This design was run with modified .lib files in place of the original ASAP7 PDK's. Gate delays, capacitances and power were changed (see the excerpt below), so these are not the results of the original ASAP7. The PDK's .lef, .gds and wire RC files are unchanged.

==> config.mk <==
export PLATFORM = asap7
export DESIGN_NAME = uart_rx
export DESIGN_NICKNAME = d
export VERILOG_FILES = /design/src/rtl/uart_rx.sv
export SDC_FILE = /design/constraint.sdc
export NUM_CORES = 1
export LEC_CHECK = 0
export BUFFER_PORTS_ARGS = -buffer_cell BUFx2_ASAP7_75t_R
export CAP_MARGIN = 20
export CORE_MARGIN = 0.75
export CORE_UTILIZATION = 30
export CORNER = TC
export CTS_CLUSTER_DIAMETER = 20
export CTS_CLUSTER_SIZE = 14
export DETAILED_ROUTE_END_ITERATION = 8
export PLACE_DENSITY = 0.5
export SLEW_MARGIN = 20
export SYNTH_ARGS = -nofsm -noshare
export SYNTH_HDL_FRONTEND = slang
export SYNTH_SLANG_ARGS = --single-unit
export TC_NLDM_LIB_FILES = /design/modified/asap7sc7p5t_AO_RVT_TT_nldm_211120.lib /design/modified/asap7sc7p5t_INVBUF_RVT_TT_nldm_220122.lib /design/modified/asap7sc7p5t_OA_RVT_TT_nldm_211120.lib /design/modified/asap7sc7p5t_SIMPLE_RVT_TT_nldm_211120.lib /design/modified/asap7sc7p5t_SEQ_RVT_TT_nldm_220123.lib
==> constraint.sdc <==
# times in ps, capacitances in fF
create_clock -name clk -period 250 [get_ports clk]
set_input_delay 37.5 -clock clk [delete_from_list [all_inputs] [get_ports clk]]
set_output_delay 37.5 -clock clk [all_outputs]
set_load 5 [all_outputs]
==> src/rtl/uart_rx.sv <==
`timescale 1ns/1ps
// uart_rx -- asynchronous serial receiver (idle high, 1 start bit,
// DATA_WIDTH data bits LSB first, [optional even parity], 1 stop bit).
//
// The line is oversampled with clk. It passes through a 2-FF synchroniser
// and a 3-tap shift register, and each sample is the majority of the taps.
// A received word is held until the consumer pulses data_read_i.
//
// Optional feature macro: UART_RX_PARITY_EN
//   defined   -> one even-parity bit follows the data bits; adds parity_err_o
//   undefined -> frame is DATA_WIDTH+2 bits, no parity_err_o port
//
// Parameters
//   CLK_FREQ     system clock frequency in Hz
//   BAUD_RATE    line bit rate
//   DATA_WIDTH   data bits per frame
// Ports
//   clk           system clock, rising edge
//   rst_n         asynchronous active-low reset
//   rx_i          serial line (asynchronous, idle high)
//   data_read_i   single-cycle pulse, releases the held word and clears flags
//   data_o        last received word, stable while data_valid_o=1
//   data_valid_o  a word is held and unread
//   rx_ready_o    !data_valid_o, upstream transmitter may start a frame
//   frame_err_o   sticky, stop bit sampled low
//   overrun_o     sticky, a frame completed while a word was still held
//   parity_err_o  sticky, parity mismatch (UART_RX_PARITY_EN only)
module uart_rx #(
  parameter int CLK_FREQ   = 100_000_000,
  parameter int BAUD_RATE  = 115200,
  parameter int DATA_WIDTH = 8
) (
  input  logic                  clk,
  input  logic                  rst_n,
  input  logic                  rx_i,
  input  logic                  data_read_i,
  output logic [DATA_WIDTH-1:0] data_o,
  output logic                  data_valid_o,
  output logic                  rx_ready_o,
  output logic                  frame_err_o,
  output logic                  overrun_o
`ifdef UART_RX_PARITY_EN
  ,
  output logic                  parity_err_o
`endif
);

  localparam int BIT  = CLK_FREQ / BAUD_RATE;
  localparam int HALF = BIT / 2;
  localparam int CW   = (BIT > 1) ? $clog2(BIT) : 1;
  localparam int IW   = (DATA_WIDTH > 1) ? $clog2(DATA_WIDTH) : 1;

  localparam logic [CW-1:0] C_BIT_LAST  = CW'(BIT - 1);
  localparam logic [CW-1:0] C_HALF_LAST = CW'(HALF - 1);
  localparam logic [IW-1:0] C_IDX_LAST  = IW'(DATA_WIDTH - 1);

  typedef enum logic [2:0] {
    S_IDLE,
    S_START,
    S_DATA,
`ifdef UART_RX_PARITY_EN
    S_PARITY,
`endif
    S_STOP
  } state_t;

  // ---------------------------------------------------------------------
  // Input conditioning
  // ---------------------------------------------------------------------
  logic [1:0] r_sync;
  logic [2:0] r_tap;   // r_tap[0] is the newest sample

  always_ff @(posedge clk or negedge rst_n) begin
    if (!rst_n) begin
      // All ones so that leaving reset never looks like a falling edge.
      r_sync <= '1;
      r_tap  <= '1;
    end else begin
      r_sync <= {r_sync[0], rx_i};
      r_tap  <= {r_tap[1:0], r_sync[1]};
    end
  end

  logic w_bit;
  logic w_fall;

  assign w_bit  = (r_tap[0] & r_tap[1]) | (r_tap[0] & r_tap[2]) | (r_tap[1] & r_tap[2]);
  assign w_fall = r_tap[1] & ~r_tap[0];

  // ---------------------------------------------------------------------
  // Receive FSM and registered outputs
  // ---------------------------------------------------------------------
  state_t                r_state;
  logic [CW-1:0]         r_cnt;
  logic [IW-1:0]         r_idx;
  logic [DATA_WIDTH-1:0] r_shreg;
  logic [DATA_WIDTH-1:0] r_data;
  logic                  r_valid;
  logic                  r_ferr;
  logic                  r_ovr;
`ifdef UART_RX_PARITY_EN
  logic                  r_par;
  logic                  r_perr;
`endif

  logic                  w_tick_bit;
  logic                  w_tick_half;
  logic [DATA_WIDTH-1:0] w_shift_next;

  assign w_tick_bit  = (r_cnt == C_BIT_LAST);
  assign w_tick_half = (r_cnt == C_HALF_LAST);

  // New sample enters at the MSB and shifts right, so the first bit on the
  // line (the LSB) ends up in bit 0 after DATA_WIDTH samples.
  always_comb begin
    w_shift_next                 = r_shreg >> 1;
    w_shift_next[DATA_WIDTH-1]   = w_bit;
  end

  always_ff @(posedge clk or negedge rst_n) begin
    if (!rst_n) begin
      r_state <= S_IDLE;
      r_cnt   <= '0;
      r_idx   <= '0;
      r_shreg <= '0;
      r_data  <= '0;
      r_valid <= 1'b0;
      r_ferr  <= 1'b0;
      r_ovr   <= 1'b0;
`ifdef UART_RX_PARITY_EN
      r_par   <= 1'b0;
      r_perr  <= 1'b0;
`endif
    end else begin
      r_cnt <= r_cnt + 1'b1;

      // Read clears first; a completion later in this block overrides it,
      // so a same-cycle completion keeps the word valid without overrun.
      if (data_read_i && r_valid) begin
        r_valid <= 1'b0;
        r_ferr  <= 1'b0;
        r_ovr   <= 1'b0;
`ifdef UART_RX_PARITY_EN
        r_perr  <= 1'b0;
`endif
      end

      case (r_state)
        S_IDLE: begin
          if (w_fall) begin
            r_cnt   <= '0;
            r_state <= S_START;
          end
        end

        S_START: begin
          if (w_tick_half) begin
            r_cnt <= '0;
            if (w_bit) begin
              // Line back high at mid start bit: treat as noise.
              r_state <= S_IDLE;
            end else begin
              r_idx   <= '0;
`ifdef UART_RX_PARITY_EN
              r_par   <= 1'b0;
`endif
              r_state <= S_DATA;
            end
          end
        end

        S_DATA: begin
          if (w_tick_bit) begin
            r_cnt   <= '0;
            r_shreg <= w_shift_next;
`ifdef UART_RX_PARITY_EN
            r_par   <= r_par ^ w_bit;
`endif
            if (r_idx == C_IDX_LAST) begin
`ifdef UART_RX_PARITY_EN
              r_state <= S_PARITY;
`else
              r_state <= S_STOP;
`endif
            end else begin
              r_idx <= r_idx + 1'b1;
            end
          end
        end

`ifdef UART_RX_PARITY_EN
        S_PARITY: begin
          if (w_tick_bit) begin
            r_cnt   <= '0;
            r_par   <= r_par ^ w_bit;
            r_state <= S_STOP;
          end
        end
`endif

        S_STOP: begin
          if (w_tick_bit) begin
            r_cnt   <= '0;
            r_state <= S_IDLE;
            r_data  <= r_shreg;
            r_valid <= 1'b1;
            if (!w_bit) begin
              r_ferr <= 1'b1;
            end
            if (r_valid && !data_read_i) begin
              r_ovr <= 1'b1;
            end
`ifdef UART_RX_PARITY_EN
            if (r_par) begin
              r_perr <= 1'b1;
            end
`endif
          end
        end

        default: begin
          r_state <= S_IDLE;
        end
      endcase
    end
  end

  assign data_o       = r_data;
  assign data_valid_o = r_valid;
  assign rx_ready_o   = ~r_valid;
  assign frame_err_o  = r_ferr;
  assign overrun_o    = r_ovr;
`ifdef UART_RX_PARITY_EN
  assign parity_err_o = r_perr;
`endif

endmodule
==> asap7_excerpts/config.mk <==
# Excerpt of asap7/config.mk
# The design's config.mk overrides what is set with ?=.
export DONT_USE_CELLS          = *x1p*_ASAP7* *xp*_ASAP7*
export DONT_USE_CELLS          += SDF* ICG*
export PLACE_DENSITY ?= 0.60
export MIN_ROUTING_LAYER       ?= M2
export MIN_CLK_ROUTING_LAYER   ?= M4
export MAX_ROUTING_LAYER       ?= M7
==> asap7_excerpts/tech.lef <==
# Excerpt of asap7/lef/asap7_tech_1x_201209.lef
LAYER M2
  TYPE ROUTING ;
  DIRECTION HORIZONTAL ;
  WIDTH 0.018 ;
  PITCH 0.045 0.036 ;
END M2
LAYER M3
  TYPE ROUTING ;
  DIRECTION VERTICAL ;
  PITCH 0.036 ;
  WIDTH 0.018 ;
END M3
LAYER M4
  TYPE ROUTING ;
  DIRECTION HORIZONTAL ;
  PITCH 0.048 ;
  WIDTH 0.024 ;
END M4
LAYER M5
  TYPE ROUTING ;
  DIRECTION VERTICAL ;
  PITCH 0.048 ;
  WIDTH 0.024 ;
END M5
LAYER M6
  TYPE ROUTING ;
  DIRECTION HORIZONTAL ;
  PITCH 0.064 ;
  WIDTH 0.032 ;
END M6
LAYER M7
  TYPE ROUTING ;
  DIRECTION VERTICAL ;
  PITCH 0.064 ;
  WIDTH 0.032 ;
  TYPE ROUTING ;
  DIRECTION VERTICAL ;
END M7
# Excerpt of asap7/lef/asap7sc7p5t_28_R_1x_220121a.lef
SITE asap7sc7p5t
  CLASS CORE ;
  SIZE 0.054 BY 0.270 ;
END asap7sc7p5t
==> asap7_excerpts/setRC.tcl <==
# Excerpt of asap7/setRC.tcl
# Resistance in kohm and capacitance in fF, per um of wire. Final timing uses extracted values instead.
set_layer_rc -layer M2 -resistance 4.62311E-02 -capacitance 1.84542E-01
set_layer_rc -layer M3 -resistance 3.63251E-02 -capacitance 1.53955E-01
set_layer_rc -layer M4 -resistance 2.03083E-02 -capacitance 1.89434E-01
set_layer_rc -layer M5 -resistance 1.93005E-02 -capacitance 1.71593E-01
set_layer_rc -layer M6 -resistance 1.18619E-02 -capacitance 1.76146E-01
set_layer_rc -layer M7 -resistance 1.25311E-02 -capacitance 1.47030E-01
set_wire_rc -signal -resistance 3.23151E-02 -capacitance 1.73323E-01
set_wire_rc -clock -resistance 5.13971E-02 -capacitance 1.44549E-01
==> asap7_excerpts/modified/cells.lib <==
/* Modified .lib (not the original ASAP7 values) */
/* An excerpt, not the whole library; the values are the modified ones that the flow read. Cells:
   for some kinds of gate, the type with the most total area after synthesis of the first run. Some
   cells of the worst setup path after layout of the first run are included. Delay tables are given
   for some arcs of that path, cut to the rows and columns near its slews and loads. Further tables
   are examples, with their first few index points only. Units and nominal conditions, the same in
   each file, are given once. Everything else is left out. */
/* /design/modified/asap7sc7p5t_AO_RVT_TT_nldm_211120.lib (modified) */
library (asap7sc7p5t_AO_RVT_TT_nldm_211120) {
  delay_model : table_lookup;
  capacitive_load_unit (1,ff);
  leakage_power_unit : "1pW";
  time_unit : "1ps";
  voltage_unit : "1V";
  nom_voltage : 0.7;
  lu_table_template (delay_template_7x7_x1) {
    variable_1 : input_net_transition;
    variable_2 : total_output_net_capacitance;
  }
  cell (AOI21x1_ASAP7_75t_R) {
    area : 0.11664;
    leakage_power () {
      value : 255.188;
    }
    pin (Y) {
      direction : output;
      function : "(!A1 * !B) + (!A2 * !B)";
      timing () {
        related_pin : "A1";
        timing_sense : negative_unate;
        timing_type : combinational;
        cell_rise (delay_template_7x7_x1) {
          index_1 ("5, 10, 20");
          index_2 ("0.36, 0.72");
          values ( \
            "5.18111, 6.15005", \
            "5.97196, 6.9317", \
            "7.15195, 8.30731" \
          );
        }
      }
    }
    pin (A1) {
      direction : input;
      capacitance : 1.02352;
      rise_capacitance : 1.01092;
      fall_capacitance : 1.02352;
    }
    pin (A2) {
      direction : input;
      capacitance : 0.886226;
      rise_capacitance : 0.886226;
      fall_capacitance : 0.885468;
    }
    pin (B) {
      direction : input;
      capacitance : 1.04362;
      rise_capacitance : 1.04362;
      fall_capacitance : 1.04181;
    }
  }
}
/* /design/modified/asap7sc7p5t_INVBUF_RVT_TT_nldm_220122.lib (modified) */
library (asap7sc7p5t_INVBUF_RVT_TT_nldm_211120) {
  lu_table_template (delay_template_7x7_x1) {
    variable_1 : input_net_transition;
    variable_2 : total_output_net_capacitance;
  }
  power_lut_template (power_template_7x7_x1) {
    variable_1 : input_transition_time;
    variable_2 : total_output_net_capacitance;
  }
  cell (BUFx3_ASAP7_75t_R) {
    area : 0.08748;
    pin (Y) {
      direction : output;
      function : "A";
      timing () {
        related_pin : "A";
        timing_sense : positive_unate;
        timing_type : combinational;
        cell_rise (delay_template_7x7_x1) {
          index_1 ("5, 10, 20");
          index_2 ("2.88, 5.76, 11.52, 23.04");
          values ( \
            "13.8395, 17.1322, 23.2754, 35.2659", \
            "15.2124, 18.503, 24.6531, 36.6351", \
            "17.7611, 21.0296, 27.1137, 39.1001" \
          );
        }
      }
    }
    pin (A) {
      direction : input;
      capacitance : 0.459601;
      rise_capacitance : 0.459601;
      fall_capacitance : 0.459583;
    }
  }
  cell (BUFx6f_ASAP7_75t_R) {
    area : 0.1458;
    leakage_power () {
      value : 1027.27;
    }
    pin (Y) {
      direction : output;
      function : "A";
      internal_power () {
        related_pin : "A";
        rise_power (power_template_7x7_x1) {
          index_1 ("5, 10");
          index_2 ("2.88, 5.76");
          values ( \
            "0.260374, 0.272169", \
            "0.255014, 0.265961" \
          );
        }
      }
    }
    pin (A) {
      direction : input;
      capacitance : 0.878095;
      rise_capacitance : 0.877234;
      fall_capacitance : 0.878095;
    }
  }
  cell (INVx1_ASAP7_75t_R) {
    area : 0.04374;
    leakage_power () {
      value : 81.3425;
    }
    pin (Y) {
      direction : output;
      function : "!A";
      timing () {
        related_pin : "A";
        timing_sense : negative_unate;
        timing_type : combinational;
        cell_rise (delay_template_7x7_x1) {
          index_1 ("5, 10");
          index_2 ("0.72, 1.44");
          values ( \
            "7.11436, 10.1365", \
            "8.96034, 11.9644" \
          );
        }
      }
    }
    pin (A) {
      direction : input;
      capacitance : 0.495942;
      rise_capacitance : 0.495942;
      fall_capacitance : 0.495718;
    }
  }
}
/* /design/modified/asap7sc7p5t_OA_RVT_TT_nldm_211120.lib (modified) */
library (asap7sc7p5t_OA_RVT_TT_nldm_211120) {
  lu_table_template (delay_template_7x7_x1) {
    variable_1 : input_net_transition;
    variable_2 : total_output_net_capacitance;
  }
  cell (OA21x2_ASAP7_75t_R) {
    area : 0.10206;
    leakage_power () {
      value : 302.297;
    }
    pin (Y) {
      direction : output;
      function : "(A1 * B) + (A2 * B)";
      timing () {
        related_pin : "A2";
        timing_sense : positive_unate;
        timing_type : combinational;
        cell_rise (delay_template_7x7_x1) {
          index_1 ("20, 40, 80");
          index_2 ("1.44, 2.88");
          values ( \
            "16.8046, 19.2886", \
            "20.4068, 22.9248", \
            "25.1397, 27.6768" \
          );
        }
      }
    }
    pin (A1) {
      direction : input;
      capacitance : 0.399372;
      rise_capacitance : 0.393944;
      fall_capacitance : 0.399372;
    }
    pin (A2) {
      direction : input;
      capacitance : 0.421122;
      rise_capacitance : 0.420425;
      fall_capacitance : 0.421122;
    }
    pin (B) {
      direction : input;
      capacitance : 0.412311;
      rise_capacitance : 0.412311;
      fall_capacitance : 0.40688;
    }
  }
}
/* /design/modified/asap7sc7p5t_SIMPLE_RVT_TT_nldm_211120.lib (modified) */
library (asap7sc7p5t_SIMPLE_RVT_TT_nldm_211120) {
  lu_table_template (delay_template_7x7_x1) {
    variable_1 : input_net_transition;
    variable_2 : total_output_net_capacitance;
  }
  power_lut_template (power_template_7x7_x1) {
    variable_1 : input_transition_time;
    variable_2 : total_output_net_capacitance;
  }
  cell (AND2x2_ASAP7_75t_R) {
    area : 0.08748;
    leakage_power () {
      value : 402.924;
    }
    pin (Y) {
      direction : output;
      function : "(A * B)";
      internal_power () {
        related_pin : "B";
        rise_power (power_template_7x7_x1) {
          index_1 ("5, 10");
          index_2 ("1.44, 2.88");
          values ( \
            "0.168093, 0.175703", \
            "0.164846, 0.172373" \
          );
        }
      }
    }
    pin (A) {
      direction : input;
      capacitance : 0.449493;
      rise_capacitance : 0.449493;
      fall_capacitance : 0.437196;
    }
    pin (B) {
      direction : input;
      capacitance : 0.489479;
      rise_capacitance : 0.489203;
      fall_capacitance : 0.489479;
    }
  }
  cell (AND4x1_ASAP7_75t_R) {
    area : 0.10206;
    pin (Y) {
      direction : output;
      function : "(A * B * C * D)";
      timing () {
        related_pin : "D";
        timing_sense : positive_unate;
        timing_type : combinational;
        cell_rise (delay_template_7x7_x1) {
          index_1 ("10, 20, 40");
          index_2 ("0.72, 1.44");
          values ( \
            "27.7522, 31.5378", \
            "29.1704, 32.9498", \
            "31.5371, 35.3665" \
          );
        }
      }
    }
    pin (A) {
      direction : input;
      capacitance : 0.552997;
      rise_capacitance : 0.551921;
      fall_capacitance : 0.552997;
    }
    pin (B) {
      direction : input;
      capacitance : 0.513845;
      rise_capacitance : 0.513845;
      fall_capacitance : 0.503287;
    }
    pin (C) {
      direction : input;
      capacitance : 0.510853;
      rise_capacitance : 0.510853;
      fall_capacitance : 0.498564;
    }
    pin (D) {
      direction : input;
      capacitance : 0.528034;
      rise_capacitance : 0.528034;
      fall_capacitance : 0.515966;
    }
  }
  cell (AND4x2_ASAP7_75t_R) {
    area : 0.11664;
    pin (Y) {
      direction : output;
      function : "(A * B * C * D)";
      timing () {
        related_pin : "D";
        timing_sense : positive_unate;
        timing_type : combinational;
        cell_rise (delay_template_7x7_x1) {
          index_1 ("20, 40");
          index_2 ("1.44, 2.88, 5.76");
          values ( \
            "34.9229, 39.2358, 46.2154", \
            "37.4222, 41.7369, 48.7127" \
          );
        }
      }
    }
    pin (A) {
      direction : input;
      capacitance : 0.552515;
      rise_capacitance : 0.551615;
      fall_capacitance : 0.552515;
    }
    pin (B) {
      direction : input;
      capacitance : 0.512574;
      rise_capacitance : 0.512574;
      fall_capacitance : 0.502406;
    }
    pin (C) {
      direction : input;
      capacitance : 0.510275;
      rise_capacitance : 0.510275;
      fall_capacitance : 0.498884;
    }
    pin (D) {
      direction : input;
      capacitance : 0.526209;
      rise_capacitance : 0.526209;
      fall_capacitance : 0.514409;
    }
  }
  cell (MAJx2_ASAP7_75t_R) {
    area : 0.13122;
    leakage_power () {
      value : 395.248;
    }
    pin (Y) {
      direction : output;
      function : "(A * B) + (A * C) + (B * C)";
      timing () {
        related_pin : "A";
        timing_sense : positive_unate;
        timing_type : combinational;
        cell_rise (delay_template_7x7_x1) {
          index_1 ("5, 10");
          index_2 ("1.44, 2.88, 5.76");
          values ( \
            "18.9717, 22.3381, 28.0541", \
            "20.2631, 23.6228, 29.3386" \
          );
        }
      }
    }
    pin (A) {
      direction : input;
      capacitance : 0.507975;
      rise_capacitance : 0.507666;
      fall_capacitance : 0.507975;
    }
    pin (B) {
      direction : input;
      capacitance : 0.958553;
      rise_capacitance : 0.950955;
      fall_capacitance : 0.958553;
    }
    pin (C) {
      direction : input;
      capacitance : 0.815159;
      rise_capacitance : 0.815159;
      fall_capacitance : 0.814451;
    }
  }
  cell (NAND2x1_ASAP7_75t_R) {
    area : 0.08748;
    leakage_power () {
      value : 115.869;
    }
    pin (Y) {
      direction : output;
      function : "(!A) + (!B)";
      timing () {
        related_pin : "A";
        timing_sense : negative_unate;
        timing_type : combinational;
        cell_rise (delay_template_7x7_x1) {
          index_1 ("5, 10");
          index_2 ("0.72, 1.44, 2.88");
          values ( \
            "6.01872, 7.73795, 11.0912", \
            "7.01365, 8.78932, 12.1314" \
          );
        }
      }
    }
    pin (A) {
      direction : input;
      capacitance : 0.693128;
      rise_capacitance : 0.693128;
      fall_capacitance : 0.66778;
    }
    pin (B) {
      direction : input;
      capacitance : 0.693232;
      rise_capacitance : 0.69219;
      fall_capacitance : 0.693232;
    }
  }
  cell (NOR2x1_ASAP7_75t_R) {
    area : 0.08748;
    leakage_power () {
      value : 114.888;
    }
    pin (Y) {
      direction : output;
      function : "(!A * !B)";
    }
    pin (A) {
      direction : input;
      capacitance : 1.06144;
      rise_capacitance : 1.02157;
      fall_capacitance : 1.06144;
    }
    pin (B) {
      direction : input;
      capacitance : 1.07821;
      rise_capacitance : 1.07821;
      fall_capacitance : 1.07559;
    }
  }
  cell (NOR3x2_ASAP7_75t_R) {
    area : 0.2916;
    pin (Y) {
      direction : output;
      function : "(!A * !B * !C)";
      timing () {
        related_pin : "A";
        timing_sense : negative_unate;
        timing_type : combinational;
        cell_rise (delay_template_7x7_x1) {
          index_1 ("40, 80, 160");
          index_2 ("1.44, 2.88");
          values ( \
            "15.8776, 20.2177", \
            "19.6497, 25.5172", \
            "24.19, 31.733" \
          );
        }
      }
    }
    pin (A) {
      direction : input;
      capacitance : 2.82262;
      rise_capacitance : 2.82262;
      fall_capacitance : 2.81431;
    }
    pin (B) {
      direction : input;
      capacitance : 2.76039;
      rise_capacitance : 2.65235;
      fall_capacitance : 2.76039;
    }
    pin (C) {
      direction : input;
      capacitance : 2.54642;
      rise_capacitance : 2.42654;
      fall_capacitance : 2.54642;
    }
  }
  cell (OR4x1_ASAP7_75t_R) {
    area : 0.10206;
    leakage_power () {
      value : 224.732;
    }
    pin (Y) {
      direction : output;
      function : "(A) + (B) + (C) + (D)";
      timing () {
        related_pin : "A";
        timing_sense : positive_unate;
        timing_type : combinational;
        cell_rise (delay_template_7x7_x1) {
          index_1 ("5, 10, 20");
          index_2 ("0.72, 1.44, 2.88");
          values ( \
            "8.63776, 10.5998, 14.3265", \
            "9.7225, 11.6753, 15.4054", \
            "11.588, 13.542, 17.277" \
          );
        }
      }
    }
    pin (A) {
      direction : input;
      capacitance : 0.411361;
      rise_capacitance : 0.411361;
      fall_capacitance : 0.408824;
    }
    pin (B) {
      direction : input;
      capacitance : 0.38078;
      rise_capacitance : 0.373341;
      fall_capacitance : 0.38078;
    }
    pin (C) {
      direction : input;
      capacitance : 0.377966;
      rise_capacitance : 0.37055;
      fall_capacitance : 0.377966;
    }
    pin (D) {
      direction : input;
      capacitance : 0.39139;
      rise_capacitance : 0.382806;
      fall_capacitance : 0.39139;
    }
  }
  cell (TIEHIx1_ASAP7_75t_R) {
    area : 0.04374;
    leakage_power () {
      value : 1.65721;
    }
    pin (H) {
      direction : output;
      function : "1";
    }
  }
  cell (XNOR2x1_ASAP7_75t_R) {
    area : 0.17496;
    leakage_power () {
      value : 469.343;
    }
    pin (Y) {
      direction : output;
      function : "(A * B) + (!A * !B)";
      timing () {
        related_pin : "A";
        timing_sense : positive_unate;
        timing_type : combinational;
        when : "B";
        cell_rise (delay_template_7x7_x1) {
          index_1 ("5, 10, 20");
          index_2 ("0.72, 1.44, 2.88");
          values ( \
            "13.7234, 15.2705, 17.7391", \
            "14.7455, 16.2245, 18.7498", \
            "16.9742, 18.4458, 21.0007" \
          );
        }
      }
    }
    pin (A) {
      direction : input;
      capacitance : 1.48917;
      rise_capacitance : 1.45663;
      fall_capacitance : 1.48917;
    }
    pin (B) {
      direction : input;
      capacitance : 1.48602;
      rise_capacitance : 1.47533;
      fall_capacitance : 1.48602;
    }
  }
}
/* /design/modified/asap7sc7p5t_SEQ_RVT_TT_nldm_220123.lib (modified) */
library (asap7sc7p5t_SEQ_RVT_TT_nldm_220123) {
  lu_table_template (delay_template_7x7) {
    variable_1 : input_net_transition;
    variable_2 : total_output_net_capacitance;
  }
  power_lut_template (passive_power_template_7x1) {
    variable_1 : input_transition_time;
  }
  cell (DFFASRHQNx1_ASAP7_75t_R) {
    area : 0.37908;
    leakage_power () {
      value : 689.646;
    }
    pin (QN) {
      direction : output;
      function : "IQN";
      timing () {
        related_pin : "CLK";
        timing_sense : non_unate;
        timing_type : rising_edge;
        cell_fall (delay_template_7x7) {
          index_1 ("10, 20, 40");
          index_2 ("2.88, 5.76, 11.52");
          values ( \
            "55.1563, 65.8996, 83.1952", \
            "57.845, 68.5902, 85.8872", \
            "62.3791, 73.1275, 90.4368" \
          );
        }
      }
    }
    pin (CLK) {
      direction : input;
      capacitance : 0.398093;
      rise_capacitance : 0.398093;
      fall_capacitance : 0.396543;
      internal_power () {
        when : "(!D * !RESETN * !SETN * !QN)";
        rise_power (passive_power_template_7x1) {
          index_1 ("5, 10");
          values ( \
            "0.259004, 0.256185" \
          );
        }
      }
    }
    pin (D) {
      direction : input;
      capacitance : 0.483044;
      rise_capacitance : 0.483044;
      fall_capacitance : 0.480529;
    }
    pin (RESETN) {
      direction : input;
      capacitance : 0.636219;
      rise_capacitance : 0.636219;
      fall_capacitance : 0.634099;
    }
    pin (SETN) {
      direction : input;
      capacitance : 0.928327;
      rise_capacitance : 0.926426;
      fall_capacitance : 0.928327;
    }
    ff (IQN,IQNN) {
      clear : "!SETN";
      clocked_on : "CLK";
      next_state : "!D";
      preset : "!RESETN";
    }
  }
}
# results with the modified .lib
The excerpt's cells in the synthesized netlist of the first run:

Cells by type
* DFFASRHQNx1: number 39, area 14.784 um^2
* BUFx6f: number 10, area 1.458 um^2
* AND2x2: number 16, area 1.400 um^2
* NAND2x1: number 15, area 1.312 um^2
* INVx1: number 27, area 1.181 um^2
* AOI21x1: number 8, area 0.933 um^2
* OA21x2: number 9, area 0.919 um^2
* OR4x1: number 6, area 0.612 um^2
* NOR2x1: number 5, area 0.437 um^2
* AND4x1: number 3, area 0.306 um^2
* NOR3x2: number 1, area 0.292 um^2
* XNOR2x1: number 1, area 0.175 um^2
* MAJx2: number 1, area 0.131 um^2
* AND4x2: number 1, area 0.117 um^2
* BUFx3: number 1, area 0.087 um^2
* TIEHIx1: number 1, area 0.044 um^2
* other types (13): number 49, area 5.016 um^2
* all cells: number 193, area 29.204 um^2

Cell delays on the worst setup path of the routed design of the first run:

Extracted parasitics: loads include the wires, and delays are computed at the effective capacitance, not at the whole load.

* path kind: flip-flop to flip-flop
* launch clock arrival: 38.0 ps

Arc by arc
* DFFASRHQNx1: timing arc CLK to QN, edges rise to fall, input wire delay 0.0 ps, slew at the input 24.9 ps, fanout 8, load capacitance 7.47 fF, arc delay 74.6 ps, output arrival 112.6 ps
* NOR3x2: timing arc A to Y, edges fall to rise, input wire delay 0.4 ps, slew at the input 55.9 ps, fanout 3, load capacitance 1.58 fF, arc delay 17.8 ps, output arrival 130.9 ps
* AND4x2: timing arc D to Y, edges rise to rise, input wire delay 0.1 ps, slew at the input 23.7 ps, fanout 3, load capacitance 2.03 fF, arc delay 37.1 ps, output arrival 168.0 ps
* AND4x1: timing arc D to Y, edges rise to rise, input wire delay 0.3 ps, slew at the input 18.1 ps, fanout 2, load capacitance 1.21 fF, arc delay 31.4 ps, output arrival 199.8 ps
* BUFx3: timing arc A to Y, edges rise to rise, input wire delay 0.1 ps, slew at the input 17.4 ps, fanout 12, load capacitance 7.30 fF, arc delay 21.6 ps, output arrival 221.4 ps
* OA21x2: timing arc A2 to Y, edges rise to rise, input wire delay 1.0 ps, slew at the input 21.0 ps, fanout 1, load capacitance 0.56 fF, arc delay 15.5 ps, output arrival 237.9 ps

* arrival time: 237.9 ps
* data required time: 275.1 ps
* setup slack: 37.1 ps

# results with the modified .lib
==> results of run 1 <==
==> per-stage QoR <==
stage | util, % | worst slack [ps] | cell area, um2
2_1_floorplan | - | 41.9 | 30.9
3_3_place_gp | 33.2 | 44.7 | 31.8
3_5_place_dp | 33.2 | 41.7 | 31.8
4_1_cts | 34.0 | 36.9 | 32.5
5_1_grt | 34.1 | 30.6 | 32.5
6_report | 34.1 | 37.1 | 32.5
==> logic make-up (layout without fill, tap and decap cells) <==
family,after synthesis,count (layout),share of synthesized area (%)
fa+ha+maj,1,1,0.449
other cells,1,39,0.150
simple gates,66,66,21.3
buf+inv,50,58,13.5
compound gates,33,33,12.2
xor+xnor,3,3,1.70
flops,39,39,50.6
==> Yosys cell counts (all sizes together) <==
cell	count	area [um2]
OR2	1	0.0875
INV	29	1.30
NAND2	15	1.31
XOR2	1	0.160
OAI21	4	0.467
OR4	6	0.612
AOI21	8	0.933
AO21	7	0.612
NOR3	1	0.292
BUF	21	2.65
OA21	9	0.919
OR3	4	0.350
AOI211	1	0.175
TIEHI	1	0.0437
XNOR2	2	0.335
MAJ	1	0.131
NOR2	5	0.437
AO32	4	0.467
DFFASRHQN	39	14.8
AND2	16	1.40
AND3	11	0.962
AND5	3	0.350
AND4	4	0.423
==> worst max-delay path: stages (launching register included) <==
cell	delay (ps)
DFFASRHQNx1	75
NOR3x2	18
AND4x2	37
AND4x1	31
BUFx3	22
OA21x2	15
==> registers in the layout (all words and copies together), names as in the netlist <==
| register | count |
|---|---|
| data_o | 8 |
| data_valid_o | 1 |
| frame_err_o | 1 |
| overrun_o | 1 |
| r_cnt | 10 |
| r_idx | 3 |
| r_shreg | 8 |
| r_state | 2 |
| r_sync | 2 |
| r_tap | 3 |
==> power groups by stage <==
stage | clock network [uW] | logic (uW) | registers [uW]
after detailed placement | 0 | 78.4 | 167
after global routing | 79.9 | 84.5 | 165
after global placement | 0 | 79.1 | 166
final | 71.3 | 78.6 | 163
after CTS | 74.7 | 78.9 | 163
after floorplan | 0 | 94.4 | 148
==> layout make-up <==
class | count | area share (%)
Inverter | 29 | 3.99
Tap cell | 72 | 6.45
Timing Repair Buffer | 21 | 4.88
Clock inverter | 1 | 0.224
Sequential cell | 39 | 45.4
Tie cell | 39 | 5.24
Clock buffer | 7 | 1.75
Multi-Input combinational cell | 103 | 32.0
==> worst max-delay path by stage <==
stage                      endpoint  slack [ps]  cells past startpoint
final                     data_o[4]          37                      5
after detailed placement  data_o[5]          42                      5
after global routing      data_o[4]          31                      5
after global placement    data_o[5]          45                      5
after CTS                 data_o[0]          37                      5
after floorplan           data_o[0]          42                      7
==> metal layers <==
layer | share of wire, % | wire length, um | vias up | track usage, %
M7 | 0 | 0 | - | 0
M6 | 0 | 0 | 0 | 0
M5 | 2.3 | 10 | 0 | 1.66
M4 | 5.4 | 23 | 17 | 1.37
M3 | 50 | 216 | 56 | 8.97
M2 | 42 | 178 | 988 | 9.67
M1 | - | - | 664 | -
==> flow_summary.json, run 1 <==
{
  "critPathArrivalTime_ps": 238,
  "cts_setup_buffers": 0,
  "fin_hold_ws_ps": 2.80,
  "setup_tns_ps": 0,
  "ir_drop_v": 0.00187,
  "final_cell_mix": "DFFASRHQNx1, TIEHIx1, INVx1, BUFx2, AND2x2",
  "slew_violations": 0,
  "numCtsBuffers": 5,
  "clock_path_buffers": 2,
  "avgRoutedWirePerCell_um": 1.38,
  "netSwitchingFraction_pct": 40.9,
  "end_kind": "flip-flop",
  "core_um2": 95.5,
  "cp_max_fo": 12,
  "io_pins": 16,
  "antenna_left": 0,
  "rows": 36,
  "power_frac_comb_pct": 25.1,
  "powerDensity_nw_per_um2": 9610,
  "drive_above_1_share_pct": 25.9,
  "reg2reg_to": "data_o[4]",
  "path_class": "flip-flop to flip-flop",
  "dr.pass1.iters": 2,
  "grt_usage_pct": 4.44,
  "synth.avg_cell_area_um2": 0.151,
  "r2r_start": "r_cnt[0]",
  "synth_warnings": 1,
  "synth_area_um2": 29.2,
  "grt_pass1_wl_um": 718,
  "insertion_delay_ps": 38,
  "cp-start-kind": "flip-flop",
  "clock.fmax_mhz": 4700,
  "vias": 1725,
  "regToRegSetupSlack_ps": 37,
  "worstHoldPathType": "input pin to asynchronous set/reset pin",
  "drc": 0,
  "outcome": "finished, final reports clean",
  "hold_viol_final": 0,
  "fin_total_pwr_uw": 313,
  "critPathRequiredTime_ps": 275,
  "die_w_um": 11.4,
  "die_y_um": 11.4,
  "fill_cells": 463,
  "fin_skew_ps": 2.97,
  "first_global_vias": 1595,
  "grt_max_degree": 21,
  "yosysUniqueCellTypes": 29,
  "cts_root_buf": "BUFx2",
  "finalWirelength_um": 428,
  "crit_start": "r_cnt[0]",
  "drt_iter0_markers": 24,
  "period_share_pct": 85.2,
  "r2r_cells": 5,
  "p_seq_share_pct": 52.0,
  "area_delta_synth_final_pct": 11.4,
  "fin_cells": 311,
  "antennaDiodeCount": 0,
  "p_int_uw": 185,
  "clkTransAtPathRegs_ps": 25,
  "synth_cells": 193,
  "ys_seq_area_share_pct": 50.6,
  "setup_viol": 0,
  "cts_resized": 0,
  "cts_tree": "built",
  "p_leak_uw": 0.0481,
  "hpwlAfterDp_um": 317,
  "multi_input_area_um2": 10.4,
  "port_buffers": 15,
  "grt_setup_unrepaired": "false",
  "vias_per_cell": 5.55,
  "layout_min_cycle_time_ps": 213,
  "clkPwrFrac_pct": 22.8,
  "p_sw_uw": 128,
  "tightest_slew_ps": 69.7,
  "seq_area_um2": 14.8,
  "dp_cells": 301,
  "nets": 242,
  "synth-seq-cells": 39,
  "gr-total-overflow": 0,
  "cap_viol_max_count": 0,
  "cts_sinks": 39,
  "cts_hold_buf": 1,
  "cts_max_level": 2,
  "dieArea_um2": 129,
  "initial_utilization_pct": 30.6,
  "gp_congestion": 0.561,
  "slew_headroom_pct": 78.2
}
No activity file was read; power rests on OpenSTA's default activity.
==> run 2: changes to the inputs <==
--- a/config.mk
+++ b/config.mk
@@ -5,6 +5,7 @@
 export SDC_FILE = /design/constraint.sdc
 export NUM_CORES = 1
 export LEC_CHECK = 0
+export ABC_AREA = 1
 export BUFFER_PORTS_ARGS = -buffer_cell BUFx2_ASAP7_75t_R
 export CAP_MARGIN = 20
 export CORE_MARGIN = 0.75
@@ -13,7 +14,7 @@
 export CTS_CLUSTER_DIAMETER = 20
 export CTS_CLUSTER_SIZE = 14
 export DETAILED_ROUTE_END_ITERATION = 8
-export PLACE_DENSITY = 0.5
+export PLACE_DENSITY = 0.51
 export SLEW_MARGIN = 20
 export SYNTH_ARGS = -nofsm -noshare
 export SYNTH_HDL_FRONTEND = slang
==> constraint.sdc (replaced) <==
# times in ps, capacitances in fF
create_clock -name clk -period 190 [get_ports clk]
set_input_delay 28.5 -clock clk [delete_from_list [all_inputs] [get_ports clk]]
set_output_delay 28.5 -clock clk [all_outputs]
set_load 5 [all_outputs]
# results with the modified .lib
==> flow_summary.json, run 2 <==
{
  "outcome": "finished, final reports clean",
  "final_cell_mix": "DFFASRHQNx1, TIEHIx1, INVx1, NAND2x1, OAI21x1",
  "fin_skew_ps": 3.52,
  "ir_drop_v": 0.00379,
  "slew_violations": 0,
  "area_delta_synth_final_pct": 20.4,
  "io_pins": 16,
  "first_global_vias": 1792,
  "initial_utilization_pct": 30.8,
  "critPathRequiredTime_ps": 214,
  "antenna_left": 0,
  "critPathArrivalTime_ps": 199,
  "fill_cells": 497,
  "synthTopCellsByArea": "DFFASRHQNx1, OAI21x1, NAND2x1",
  "regMostFlops": "r_cnt",
  "synth_warnings": 1,
  "grt_max_degree": 23,
  "final_area_um2": 35.7,
  "ys_seq_area_share_pct": 49.9,
  "clkTransAtPathRegs_ps": 26,
  "gr-total-overflow": 0,
  "insertion_delay_ps": 38,
  "yosys-top-cells-count": "DFFASRHQNx1, INVx1, NAND2x1",
  "grt_usage_pct": 4.58,
  "cts_tree": "built",
  "fin_hold_ws_ps": 3.54,
  "setup_viol": 0,
  "cts_sinks": 39,
  "place_ws_ps": 20.4,
  "synth_area_um2": 29.6,
  "dr.pass1.iters": 2,
  "p_leak_uw": 0.0470,
  "drc": 0,
  "placed_cell_area_um2": 34.8,
  "synth.avg_cell_area_um2": 0.146,
  "dieArea_um2": 131,
  "clock_path_buffers": 2,
  "grt_pass1_wl_um": 804,
  "largest_reg_flops": 10,
  "port_buffers": 15,
  "cts_max_level": 2,
  "cts_resized": 0,
  "drive_above_1_share_pct": 21.0,
  "yosysTopAreaCell": "DFFASRHQNx1",
  "worstHoldPathType": "input pin to flip-flop",
  "cp_max_fo": 5,
  "fin_total_pwr_uw": 549,
  "die_w_um": 11.4,
  "tightest_slew_ps": 78.8,
  "worst_slack_ps": 15.4,
  "clock.fmax_mhz": 5730,
  "cts_root_buf": "BUFx2",
  "numCtsBuffers": 5,
  "synth-seq-cells": 39,
  "hpwlAfterDp_um": 335,
  "gp_congestion": 0.505,
  "setup_tns_ps": 0,
  "die_y_um": 11.4,
  "avgRoutedWirePerCell_um": 1.30,
  "drt_iter0_markers": 29,
  "rows": 36,
  "yosysMostFrequentCell": "DFFASRHQNx1",
  "finalWirelength_um": 447,
  "vias": 1804,
  "cap_viol_max_count": 0,
  "ys.flop_type": "DFFASRHQNx1",
  "synth_cells": 203,
  "vias_per_cell": 5.24,
  "async_flop_share_pct": 100,
  "layout_min_cycle_time_ps": 175,
  "core_um2": 96.1,
  "grt_setup_unrepaired": "false",
  "slew_headroom_pct": 75.4,
  "cp-start-kind": "flip-flop",
  "end_kind": "flip-flop",
  "yosysUniqueCellTypes": 23,
  "yosysTopAreaCellShare_pct": 49.9,
  "hold_viol_final": 0,
  "period_share_pct": 91.9,
  "powerDensity_nw_per_um2": 15400,
  "nets": 275,
  "antennaDiodeCount": 0,
  "path_class": "flip-flop to flip-flop"
}
[run 2: changes by cell type after synthesis, moves of 6 or more]
cell,delta
OAI21x1,+22
NAND2x1,+17
AND3x1,-11
AND2x2,-10
BUFx6f,-10
OA21x2,-9
INVx1,+7
AO21x1,+6
BUFx2,-6
[run 2: through the flow]
| step | util (%) | instances |
|---|---|---|
| after floorplan | - | 241 |
| after global placement | 36.2 | 333 |
| after detailed placement | 36.2 | 333 |
| after CTS | 37.1 | 344 |
| after global routing | 37.1 | 344 |
| final | 37.1 | 344 |
[run 2: where the power goes]
group          internal [uW]  leakage [uW]  total (uW)  switching [uW]
clock network           25.6       0.00170        97.8            72.2
registers                195        0.0141         221            26.7
logic                   76.1        0.0311         229             153
total                    296        0.0470         549             252
[run 2: final timing paths]
path,from,endpoint,slack [ps],depth (start not counted)
worst min-delay path,data_read_i,overrun_o,4,3
min in group asynchronous,rst_n,data_o[5],5,2
worst max-delay path,r_cnt[5],r_cnt[8],15,6
worst min register to register,r_sync[0],r_sync[1],37,1
worst max register to register,r_cnt[5],r_cnt[8],15,6
max in group asynchronous,rst_n,r_cnt[7],124,3
[run 2: worst max-delay path, cell delays in order (launching register included)]
cell	delay (ps)
DFFASRHQNx1	63
INVx1	24
NAND2x1	8
NOR2x1	14
NAND3x1	11
XOR2x2	24
AND2x2	16
[run 2: repair_timing]
action                                 in CTS  in global routing
setup buffers                               0                  0
hold buffers                                3                  0
endpoints found under the hold margin      13                  0
[run 2: metal layers]
layer / GRT usage [%] / part of all wire, % / wire length [um] / vias to the layer above
M7: 0 / 0 / 0 / -
M6: 0 / 0 / 0 / 0
M5: 1.15 / 1.8 / 8 / 0
M4: 1.44 / 4.7 / 21 / 12
M3: 8.78 / 49 / 217 / 50
M2: 11.0 / 45 / 200 / 1012
M1: - / - / - / 730
[run 2: cell families (layout without fill, tap and decap cells)]
logic type / count (synthesis) / after routing / share of synthesized area (%)
flops: 39 / 39 / 49.9
simple gates: 65 / 65 / 21.2
other cells: 1 / 39 / 0.148
compound gates: 52 / 52 / 19.6
buf+inv: 44 / 75 / 8.07
xor+xnor: 2 / 2 / 1.08
[run 2: area by class of cell]
type,count,area [um2],share of cell area (%)
tie cells,39,1.71,4.78
clock buffers,7,0.598,1.68
inverters,41,1.98,5.56
flip-flops and latches,39,14.8,41.4
clock inverters,1,0.0875,0.245
well taps,72,2.10,5.88
multi-input cells,119,12.4,34.8
repair buffers,26,2.01,5.64
==> run 3: changes to the inputs <==
--- a/config.mk
+++ b/config.mk
@@ -9,12 +9,12 @@
 export BUFFER_PORTS_ARGS = -buffer_cell BUFx2_ASAP7_75t_R
 export CAP_MARGIN = 20
 export CORE_MARGIN = 0.75
-export CORE_UTILIZATION = 30
+export CORE_UTILIZATION = 54
 export CORNER = TC
 export CTS_CLUSTER_DIAMETER = 20
 export CTS_CLUSTER_SIZE = 14
 export DETAILED_ROUTE_END_ITERATION = 8
-export PLACE_DENSITY = 0.51
+export PLACE_DENSITY = 0.79
 export SLEW_MARGIN = 20
 export SYNTH_ARGS = -nofsm -noshare
 export SYNTH_HDL_FRONTEND = slang
# results with the modified .lib
==> flow_summary.json, run 3 (synthesis gave the netlist of run 2 again) <==
{
  "outcome": "finished, final reports clean",
  "cp_max_fo": 4,
  "dr.pass1.iters": 2,
  "finalWirelength_um": 408,
  "end_kind": "flip-flop",
  "setup_tns_ps": 0,
  "core_um2": 53.9,
  "slew_headroom_pct": 69.6,
  "final_cell_mix": "DFFASRHQNx1, TIEHIx1, INVx1, NAND2x1, OAI21x1",
  "gp_congestion": 0.538,
  "regMostFlops": "r_cnt",
  "placed_cell_area_um2": 34.2,
  "drc": 0,
  "ir_drop_v": 0.00440,
  "vias_per_cell": 5.58,
  "critPathArrivalTime_ps": 209,
  "final_area_um2": 35.5,
  "die_y_um": 8.91,
  "drive_above_1_share_pct": 21.2,
  "hold_viol_final": 0,
  "cts_root_buf": "BUFx2",
  "insertion_delay_ps": 39,
  "area_delta_synth_final_pct": 19.7,
  "grt_max_degree": 31,
  "gr-total-overflow": 0,
  "initial_utilization_pct": 54.9,
  "first_global_vias": 1700,
  "cp-start-kind": "flip-flop",
  "fin_total_pwr_uw": 565,
  "cts_sinks": 39,
  "dieArea_um2": 79.3,
  "dp_cells": 315,
  "layout_min_cycle_time_ps": 181,
  "cts_tree": "built",
  "powerDensity_nw_per_um2": 15900,
  "slew_violations": 0,
  "worstHoldPathType": "input pin to asynchronous set/reset pin",
  "nets": 276,
  "period_share_pct": 95.2,
  "grt_pass1_wl_um": 726,
  "cts_max_level": 2,
  "antenna_left": 0,
  "fin_skew_ps": 3.89,
  "largest_reg_flops": 10,
  "path_class": "flip-flop to flip-flop",
  "grt_setup_unrepaired": "false",
  "port_buffers": 15,
  "vias": 1825,
  "die_w_um": 8.91,
  "hpwlAfterDp_um": 316,
  "antennaDiodeCount": 0,
  "clock_path_buffers": 2,
  "rows": 27,
  "io_pins": 16,
  "tightest_slew_ps": 97.3,
  "p_leak_uw": 0.0481,
  "critPathRequiredTime_ps": 218,
  "clock.fmax_mhz": 5530,
  "avgRoutedWirePerCell_um": 1.25,
  "grt_usage_pct": 7.22,
  "clkTransAtPathRegs_ps": 27,
  "cts_resized": 0,
  "drt_iter0_markers": 24,
  "setup_viol": 0,
  "fin_cells": 327,
  "cap_viol_max_count": 0,
  "fin_hold_ws_ps": 0.454,
  "numCtsBuffers": 5
}
## run 3: changes by cell type in the layout (fill, tap and decap cells not counted), sizes merged
cell / delta
INV: +1
## run 3: cell type report
class	count	area, um2
fill	301	18.5
inverter	41	1.98
timing repair buffer	27	2.10
clock inverter	2	0.219
clock buffer	6	0.685
tie	39	1.71
tap	54	1.57
multi-input combinational	119	12.4
sequential	39	14.8
## run 3: per-layer routing
| layer | vias up | wire length [um] | GRT usage [%] |
|---|---|---|---|
| M4 | 19 | 31 | 2.47 |
| M7 | - | 0 | 0 |
| M1 | 732 | - | - |
| M5 | 0 | 11 | 2.37 |
| M2 | 1011 | 160 | 16.7 |
| M6 | 0 | 0 | 0 |
| M3 | 63 | 204 | 14.0 |
## run 3: timing repair
action,4_1_cts,5_1_grt
setup buffers,0,1
endpoints found under the hold margin,1,2
endpoints found under the setup margin,0,2
hold buffers,2,1
## run 3: final timing paths
path | endpoint | startpoint | depth (start not counted) | slack, ps
setup / recovery | r_cnt[8] | r_cnt[0] | 6 | 9
hold / removal | r_cnt[3] | rst_n | 1 | 0.5
setup reg to reg | r_cnt[8] | r_cnt[0] | 6 | 9
hold reg to reg | r_tap[0] | r_sync[1] | 1 | 37
max in group asynchronous | data_o[7] | rst_n | 2 | 131
min in group clk | r_sync[0] | rx_i | 3 | 11
## run 3: power by group
| part | switching, uW | internal [uW] |
|---|---|---|
| clock | 77.5 | 36.7 |
| sequential | 23.9 | 194 |
| combinational | 155 | 77.5 |
## run 3: critical path, stage by stage (launching register included)
cell	delay, ps
DFFASRHQNx1	59
BUFx3	21
OR3x1	23
INVx1	15
NAND3x1	11
XOR2x2	24
AND2x2	17
## run 3: metrics by stage
stage | util [%] | worst slack (ps)
after detailed placement | 63.5 | 12.9
after floorplan | - | 19.8
after global placement | 63.5 | 16.6
after CTS | 65.5 | 7.39
after global routing | 65.7 | 3.41
final | 65.7 | 9.11
